## src/rtl/pcap_frame_engine.sv

```systemverilog
// pcap_frame_engine
//   Position-capture front end. Edge-detects enable/frame/capture, latches NCH
//   32-bit channel values and serialises each sample into a word FIFO that
//   drains through a first-word-fall-through valid/ready stream.
//
//   Optional feature macro: PCAP_FRAME_TIMESTAMP_EN
//     defined   - a 32-bit cycle counter (cleared on RUN entry) is appended as
//                 the last word of every sample, NW = NCH+1
//     undefined - NW = NCH
//
// Ports
//   clk_i, reset_i        clock, synchronous active-high reset
//   arm_i, disarm_i       one-cycle control pulses (disarm wins)
//   enable_i              capture gate (level)
//   frame_i, capture_i    rising-edge strobes
//   mode_i                0 immediate, 1 framed, 2 framed-difference, 3 as 0
//   value_i               NCH packed 32-bit channel values
//   dout_o/dout_valid_o/dout_ready_i   output stream
//   active_o              high in ARMED or RUN
//   err_o                 0 none, 1 overflow, 2 double capture, 3 too fast
//   sample_count_o        completed samples since arm (saturating)

module pcap_frame_engine #(
    parameter int unsigned NCH        = 4,
    parameter int unsigned FIFO_DEPTH = 32,
    parameter int unsigned CNT_W      = 32
) (
    input  logic              clk_i,
    input  logic              reset_i,
    input  logic              arm_i,
    input  logic              disarm_i,
    input  logic              enable_i,
    input  logic              frame_i,
    input  logic              capture_i,
    input  logic [1:0]        mode_i,
    input  logic [NCH*32-1:0] value_i,
    output logic [31:0]       dout_o,
    output logic              dout_valid_o,
    input  logic              dout_ready_i,
    output logic              active_o,
    output logic [1:0]        err_o,
    output logic [CNT_W-1:0]  sample_count_o
);

`ifdef PCAP_FRAME_TIMESTAMP_EN
    localparam int unsigned NW = NCH + 1;
`else
    localparam int unsigned NW = NCH;
`endif
    localparam int unsigned IW = (NW > 1) ? $clog2(NW) : 1;
    localparam int unsigned AW = $clog2(FIFO_DEPTH);
    localparam int unsigned CW = AW + 1;
    // Highest fill level at which a whole sample still fits.
    localparam logic [CW-1:0] MAX_START_CNT = CW'(FIFO_DEPTH - NW);

    typedef enum logic [1:0] {StIdle, StArmed, StRun} state_e;

    state_e            state_q, state_d;
    logic              en_q, frame_q, cap_q;
    logic [1:0]        mode_q;
    logic [1:0]        err_q;
    logic [CNT_W-1:0]  sample_cnt_q;
    logic              pend_q;
    logic [31:0]       pend_slot_q [NCH];
    logic [31:0]       fstart_q    [NCH];
    logic [31:0]       out_slot_q  [NW];
    logic              start_q, busy_q;
    logic [IW-1:0]     idx_q;
    logic [31:0]       mem_q [FIFO_DEPTH];
    logic [AW-1:0]     wr_ptr_q, rd_ptr_q;
    logic [CW-1:0]     count_q;
`ifdef PCAP_FRAME_TIMESTAMP_EN
    logic [31:0]       ts_q, pend_ts_q;
`endif

    logic arm_ok, run_entry, en_fall, cap_hit, frame_hit, framed, ser_busy;
    logic imm_take, imm_fast, emit, frame_fast, dbl_cap, pend_fill;
    logic has_room, overflow, last_wr, rd_en, wr_en;
    logic [1:0] err_new;

    assign arm_ok    = (state_q == StIdle) && arm_i && !disarm_i;
    assign run_entry = (state_q == StArmed) && !disarm_i && enable_i;
    assign en_fall   = en_q && !enable_i;
    // Once an error is latched no new sample may start; the run is winding down.
    assign cap_hit   = (state_q == StRun) && (err_q == 2'd0) && enable_i && capture_i && !cap_q;
    assign frame_hit = (state_q == StRun) && (err_q == 2'd0) && frame_i && !frame_q;
    assign framed    = (mode_q != 2'd0);
    assign ser_busy  = start_q || busy_q;

    assign imm_take   = cap_hit && !framed && !ser_busy;
    assign imm_fast   = cap_hit && !framed && ser_busy;
    assign emit       = frame_hit && framed && pend_q && !ser_busy;
    assign frame_fast = frame_hit && framed && pend_q && ser_busy;
    // A frame in the same cycle empties the slot first, so the capture is legal.
    assign dbl_cap    = cap_hit && framed && pend_q && !frame_hit;
    assign pend_fill  = cap_hit && framed && (!pend_q || frame_hit);

    assign has_room = (count_q <= MAX_START_CNT);
    assign overflow = start_q && !has_room;
    assign wr_en    = busy_q;
    assign last_wr  = busy_q && (idx_q == IW'(NW - 1));
    assign rd_en    = dout_valid_o && dout_ready_i;

    always_comb begin
        err_new = 2'd0;
        if (overflow)                    err_new = 2'd1;
        else if (dbl_cap)                err_new = 2'd2;
        else if (imm_fast || frame_fast) err_new = 2'd3;
    end

    always_comb begin
        state_d = state_q;
        unique case (state_q)
            StIdle:  if (arm_ok) state_d = StArmed;
            StArmed: begin
                if (disarm_i)      state_d = StIdle;
                else if (enable_i) state_d = StRun;
            end
            StRun: begin
                if (disarm_i || en_fall)                     state_d = StIdle;
                else if ((err_q != 2'd0) && !ser_busy)       state_d = StIdle;
            end
            default: state_d = StIdle;
        endcase
    end

    always_ff @(posedge clk_i) begin
        if (reset_i) begin
            state_q      <= StIdle;
            en_q         <= 1'b0;
            frame_q      <= 1'b0;
            cap_q        <= 1'b0;
            mode_q       <= 2'd0;
            err_q        <= 2'd0;
            sample_cnt_q <= '0;
            pend_q       <= 1'b0;
            start_q      <= 1'b0;
            busy_q       <= 1'b0;
            idx_q        <= '0;
            wr_ptr_q     <= '0;
            rd_ptr_q     <= '0;
            count_q      <= '0;
            for (int c = 0; c < NCH; c++) begin
                pend_slot_q[c] <= '0;
                fstart_q[c]    <= '0;
            end
            for (int w = 0; w < NW; w++) out_slot_q[w] <= '0;
`ifdef PCAP_FRAME_TIMESTAMP_EN
            ts_q      <= '0;
            pend_ts_q <= '0;
`endif
        end else begin
            state_q <= state_d;
            en_q    <= enable_i;
            frame_q <= frame_i;
            cap_q   <= capture_i;

            if (arm_ok) begin
                mode_q <= (mode_i == 2'd3) ? 2'd0 : mode_i;
                err_q  <= 2'd0;
            end else if (err_q == 2'd0) begin
                err_q <= err_new;
            end

            if (arm_ok) sample_cnt_q <= '0;
            else if (last_wr && !(&sample_cnt_q)) sample_cnt_q <= sample_cnt_q + 1'b1;

            if (run_entry || frame_hit) begin
                for (int c = 0; c < NCH; c++) fstart_q[c] <= value_i[32*c +: 32];
            end

            if (arm_ok) pend_q <= 1'b0;
            else if (pend_fill) pend_q <= 1'b1;
            else if (frame_hit && framed) pend_q <= 1'b0;

            if (pend_fill) begin
                for (int c = 0; c < NCH; c++) begin
                    // With a coincident frame the new reference is this cycle's value.
                    if (mode_q == 2'd2)
                        pend_slot_q[c] <= value_i[32*c +: 32] -
                                          (frame_hit ? value_i[32*c +: 32] : fstart_q[c]);
                    else
                        pend_slot_q[c] <= value_i[32*c +: 32];
                end
`ifdef PCAP_FRAME_TIMESTAMP_EN
                pend_ts_q <= ts_q;
`endif
            end

            if (imm_take) begin
                for (int c = 0; c < NCH; c++) out_slot_q[c] <= value_i[32*c +: 32];
`ifdef PCAP_FRAME_TIMESTAMP_EN
                out_slot_q[NW-1] <= ts_q;
`endif
            end else if (emit) begin
                for (int c = 0; c < NCH; c++) out_slot_q[c] <= pend_slot_q[c];
`ifdef PCAP_FRAME_TIMESTAMP_EN
                out_slot_q[NW-1] <= pend_ts_q;
`endif
            end

`ifdef PCAP_FRAME_TIMESTAMP_EN
            ts_q <= run_entry ? 32'd0 : ts_q + 32'd1;
`endif

            // Serialiser: one cycle for the room check, then one word per cycle.
            start_q <= imm_take || emit;
            if (start_q && has_room) begin
                busy_q <= 1'b1;
                idx_q  <= '0;
            end else if (busy_q) begin
                if (last_wr) busy_q <= 1'b0;
                idx_q <= idx_q + 1'b1;
            end

            if (wr_en) begin
                mem_q[wr_ptr_q] <= out_slot_q[idx_q];
                wr_ptr_q        <= wr_ptr_q + 1'b1;
            end
            if (rd_en) rd_ptr_q <= rd_ptr_q + 1'b1;
            if (wr_en && !rd_en)      count_q <= count_q + 1'b1;
            else if (rd_en && !wr_en) count_q <= count_q - 1'b1;
        end
    end

    assign dout_valid_o   = (count_q != '0);
    assign dout_o         = dout_valid_o ? mem_q[rd_ptr_q] : 32'd0;
    assign active_o       = (state_q != StIdle);
    assign err_o          = err_q;
    assign sample_count_o = sample_cnt_q;

endmodule

```

## config.mk

```make
export PLATFORM = ihp-sg13g2
export DESIGN_NAME = pcap_frame_engine
export DESIGN_NICKNAME = d
export VERILOG_FILES = /design/src/rtl/pcap_frame_engine.sv
export SDC_FILE = /design/constraint.sdc
export NUM_CORES = 2
export LEC_CHECK = 0
export BUFFER_PORTS_ARGS = -buffer_cell sg13g2_buf_2
export CORE_ASPECT_RATIO = 1.75
export CORE_UTILIZATION = 30
export DETAILED_ROUTE_END_ITERATION = 8
export MAX_ROUTING_LAYER = Metal4
export PLACE_DENSITY = 0.59
export SLEW_MARGIN = 20
export SYNTH_ARGS = -nofsm -noshare
export SYNTH_HDL_FRONTEND = slang
export SYNTH_SLANG_ARGS = --single-unit
```

## constraint.sdc

```tcl
create_clock -name clk_i -period 2.9 [get_ports clk_i]
set_input_delay 0.725 -clock clk_i [delete_from_list [all_inputs] [get_ports clk_i]]
set_output_delay 0.725 -clock clk_i [all_outputs]
set_load 0.02 [all_outputs]
```

---- After elaboration in Yosys (flattened, before gate mapping) ----
Memories as Yosys holds them, arrays and structs flattened. A register that Yosys moved wholly into a read port is not among the register bits.
Cells that the tools add are included.
storage, ports and cells
  flip-flop bits (word level) ............. 62
  RAM bits ................................ 1408
  input port bits ......................... 138
  output and inout port bits .............. 68
  word-level logic and storage cells ...... 186
  memories kept ........................... 4
operators by class
  add/sub/neg operators ................... 10
  order comparisons ....................... 1
  eq/ne operators ......................... 8
  mux-type cells .......................... 69
  bitwise gates (word level) .............. 20
  reduce and logical (&&, ||, !) cells .... 60
memories
  name         words  bits a word  rd ports  clocked after Yosys merged registers in  wr ports  line  text
  mem_q        32     32           1         1                                        1         69    logic [31:0] mem_q [FIFO_DEPTH];
  fstart_q     4      32           4         0                                        4         65    logic [31:0] fstart_q [NCH];
  out_slot_q   4      32           1         1                                        4         66    logic [31:0] out_slot_q [NW];
  pend_slot_q  4      32           4         0                                        4         64    logic [31:0] pend_slot_q [NCH];
operator list
  kind                     number
  $mux W32                 25
  $sub A32 B32 Y32         4
  $add A32 B1 Y32 const B  1
  $reduce_and A32 Y1       1
  $logic_and A1 B1 Y1      30
  $mux W1                  28
  $mux W2                  11
  $or A1 B1 Y1             20
  $logic_not A1 Y1         12
  $mux W6                  2
  $add A5 B1 Y5 const B    2
  $mux W5                  2
  $reduce_bool A2 Y1       5
  $eq A2 B2 Y1 const B     4
  $add A6 B1 Y6 const B    1
  $le A6 B5 Y1 const B     1
  $logic_or A1 B1 Y1       6
  $pmux W2 S3              1
  $reduce_bool A6 Y1       1
  $sub A6 B1 Y6 const B    1
  $logic_not A2 Y1         2
  $reduce_or A2 Y1         2
  $ne A3 B1 Y1 const B     1
  $ne A3 B3 Y1 const B     1
  4 further kinds          4

---- Longest topological paths before layout ----
  depth after elaboration ................. 12
  gate-level depth with buffers ........... 23
  gate-level depth less buffers ........... 17

---- Worst setup path before layout ----
Ideal clock, no wire load.
  kind .................................... input -> register
  start ................................... input port value_i[64]
  end ..................................... memory pend_slot_q[2][31]
  library setup time ...................... 0.128 ns
  arrival time ............................ 2.935 ns
  required time ........................... 2.772 ns
  path slack .............................. -0.163 ns
  cell stages on the path ................. 22
  path buffers ............................ 5
  cells stage by stage .................... buf_4 nor2b_2 a21oi_1 o21ai_1 nand2_1 and2_1 buf_2 a21o_1 buf_4 a221oi_1 buf_2 a221oi_1 nor2_2 a221oi_1 nor3_2 o21ai_1 a22oi_1 buf_4 a221oi_1 nor3_2 mux2_1 o21ai_1
RTL lines
  what         line  text
  from (decl)  36    input logic [NCH*32-1:0] value_i,
  to (decl)    64

==> results.py <==
metrics = {
    "worst_setup_path": {
        "crit_top_cell": "buf_1",
        "cp-end-kind": "flip-flop",
        "reg2reg_from": "fstart_q[3][1]",
        "critPathMaxFanout": 4,
        "reg2reg_to": "pend_slot_q[3][3]",
        "required_ns": 3.18,
        "critical_path.startpoint_type": "input port",
        "arrival_ns": 3.41,
        "worst-r2r-setup-slack_ns": -0.07,
        "cp_slowest_cell": "a221oi_1",
        "cp-endpoint": "pend_slot_q[3][3]",
        "rr_worst_depth": 33,
        "startpoint": "value_i[97]",
        "path_class": "input port to flip-flop",
        "slowest_delay_ns": 0.23,
    },
    "pwr": {
        "pwr-share-seq_pct": 57.0,
        "p_leak_nw": 18600,
        "p_int_w": 0.0409,
        "power_w": 0.0487,
        "p_sw_w": 0.00788,
        "clkPwrFrac_pct": 37.1,
        "ir_drop_v": 0.0186,
        "p_comb_share_pct": 5.9,
        "power_density_nw_per_um2": 296,
        "switching_share_pct": 16.2,
    },
    "floorplan": {
        "die_w_um": 543,
        "die_area_um2": 502000,
        "start_util_pct": 30.2,
        "nWellTaps": 0,
        "die_h_um": 924,
        "num_rows": 234,
        "core_area_um2": 449000,
        "ios": 206,
    },
    "routing": {
        "vias": 62576,
        "dr.pass1.iters": 5,
        "antenna_left": 0,
        "routed_wl_um": 344000,
        "post-route-drc-count": 0,
        "wire_per_inst_um": 34.2,
        "vias_per_cell": 6.22,
        "drtIter0Drc": 4393,
    },
    "finish": {
        "area.growth.synth_to_final_pct": 21.6,
        "design_area_um2": 165000,
        "layout_common_cells": "nand2_1 (1507), tiehi (1477), dfrbpq_1 (1465)",
        "final_common_cell": "nand2_1",
        "fin_nets": 10191,
        "drive_gt1_share_pct": 8.77,
        "layoutNonFillerInstCount": 10065,
    },
    "place": {
        "post-place-ws_ns": -0.461,
        "port_buffers": 205,
        "dp_hpwl_um": 277000,
        "gp_congestion": 0.627,
        "dp.cells": 9773,
        "place_area_um2": 153000,
    },
    "synthesis": {
        "ys_seq_area_share_pct": 53.4,
        "synthCells": 7624,
        "synthFlopType": "dfrbpq_1",
        "postSynthAreaPerCell_um2": 17.8,
        "syn_area_um2": 135000,
        "ys_warn_count": 1,
        "synth_seq_cells": 1477,
        "synth_cell_types": 38,
    },
    "cts": {
        "htreeDepth": 5,
        "cts_buffers": 226,
        "clock-root-buffer": "buf_16",
        "cts_tree": "built",
        "hold_buffers": 0,
        "path_clk_slew_ns": 0.03,
        "insertion_delay_ns": 0.42,
        "numClockSinks": 1477,
        "cts_buffer_depth": 4,
    },
    "sta": {
        "drv_fanout": 0,
        "setup_slack_ns": -0.229,
        "fin_crit_ns": 3.13,
        "worst_pin_slew_ns": 0.952,
        "finalSetupViolations": 6,
        "holdWs_ns": 0.279,
        "slew_headroom_pct": 62.0,
        "finalMaxSlewViolations": 0,
        "report.final.hold_viol_count": 0,
        "fmax_ghz": 0.320,
        "period_share_pct": 108,
        "finClkSkew_ns": 0.0235,
        "rsz0062_at_grt": "yes",
    },
    "global_route": {
        "grt_max_degree": 9,
        "grt_pass1_wl_um": 491000,
        "antenna_found_initial": 15,
        "grt_usage_pct": 11.7,
        "grt_pass1_vias": 60497,
        "globalRouteOverflowTotal": 0,
    },
    "flow_run": {
        "drv_cap": 0,
    },
    "status": {
        "violations": "setup timing",
        "status": "finished with violations",
    },
    "min_path": {
        "hold_path.class": "flip-flop to flip-flop",
    },
}
-- layout make-up --
class                           instances  area, um^2
Antenna cell                            5        27.2
Multi-Input combinational cell       4949       54900
Sequential cell                      1477       72400
Fill cell                           28136      284000
Inverter                              275        1500
Clock buffer                          233       10600
Timing Repair Buffer                 1647       14600
Tie cell                             1477       10700
Clock inverter                          2        12.7
-- logic make-up (layout without fill, tap and decap cells) --
kind of cell,count (synthesis),after routing,share of synthesized area (%)
and+or+nand+nor,2410,2410,14.1
AOI/OAI and AO/OA,1922,1922,13.7
DFF,1477,1477,53.4
buffers and inverters,1197,2157,6.23
muxes,469,469,11.0
xor gates and xnor gates,148,148,1.59
other,1,1482,0.00536
-- metrics by stage --
| stage | utilization [%] | TNS [ns] |
|---|---|---|
| after CTS | 36.5 | -0.00655 |
| after global placement | 34.1 | -8.32 |
| after global routing | 36.7 | -1.24 |
| after floorplan | - | -0.320 |
| after detailed placement | 34.1 | -9.18 |
| final | 36.7 | -0.524 |
-- synthesized netlist by cell type (14+ instances only) --
| cell | instances | area [um^2] |
|---|---|---|
| a21oi_1 | 194 | 1760 |
| mux2_1 | 149 | 2700 |
| and2_1 | 37 | 336 |
| nand3_1 | 103 | 934 |
| a21o_1 | 60 | 762 |
| buf_4 | 21 | 305 |
| nor2_1 | 276 | 2000 |
| a22oi_1 | 362 | 3930 |
| nor4_1 | 26 | 283 |
| xnor2_1 | 76 | 1100 |
| buf_2 | 50 | 454 |
| mux4_1 | 320 | 12200 |
| buf_1 | 851 | 6180 |
| nand2b_1 | 153 | 1390 |
| nor3_1 | 80 | 726 |
| nand2_1 | 1508 | 10900 |
| a221oi_1 | 29 | 421 |
| inv_1 | 275 | 1500 |
| o21ai_1 | 1263 | 11500 |
| dfrbpq_1 | 1477 | 72400 |
| and3_1 | 21 | 267 |
| or2_1 | 20 | 181 |
| or3_1 | 14 | 178 |
| xor2_1 | 72 | 1050 |
| nor2b_1 | 108 | 980 |
| nand4_1 | 21 | 229 |
-- flip-flops by register name, summed over array words and instances (netlist names), named ones only --
register,flops
state_q,2
pend_slot_q,128
start_q,1
pend_q,1
en_q,1
fstart_q,128
idx_q,2
out_slot_q,128
mem_q,1024
count_q,6
busy_q,1
sample_count_o,32
cap_q,1
frame_q,1
wr_ptr_q,5
err_o,2
mode_q,2
rd_ptr_q,5
-- worst max-delay path: cells and delay by family --
kind	cells	cell delay [ns]
AOI/OAI and AO/OA	4	0.52
xor gates and xnor gates	1	0.13
and+or+nand+nor	2	0.09
buffers and inverters	27	1.95
-- worst min path at each step --
stage / start / to / slack [ns] / depth (start not counted)
3_3_place_gp: mem_q[5][29] / mem_q[5][29] / 0.27 / 2
4_1_cts: disarm_i / state_q[0] / 0.28 / 2
5_1_grt: disarm_i / state_q[0] / 0.27 / 2
2_1_floorplan: out_slot_q[0][0] / out_slot_q[0][0] / 0.26 / 2
6_report: mem_q[7][13] / mem_q[7][13] / 0.28 / 2
3_5_place_dp: out_slot_q[3][24] / out_slot_q[3][24] / 0.27 / 2
-- power by group through the flow --
stage               Combinational, W  Clock, W  Sequential [W]
finish                       0.00290    0.0181          0.0278
global route                 0.00312    0.0189          0.0278
CTS                          0.00285    0.0181          0.0278
floorplan                    0.00196         0          0.0280
global placement             0.00277         0          0.0280
detailed placement           0.00279         0          0.0280
-- layer usage --
layer / vias to the layer above / GRT usage, % / wire (um)
Metal5: - / - / 0
Metal4: 0 / 0.693 / 21600
Metal3: 2126 / 11.1 / 124000
Metal2: 29433 / 23.6 / 198000
Metal1: 31017 / - / -
-- timing repair --
| action | CTS | global route |
|---|---|---|
| endpoints found under the hold margin | 0 | 0 |
| setup endpoints to repair | 33 | 52 |
| pin swaps | 2 | 50 |
| setup buffers | 4 | 50 |
| resized for setup | 75 | 81 |
Power figures use the tool's default switching activity.
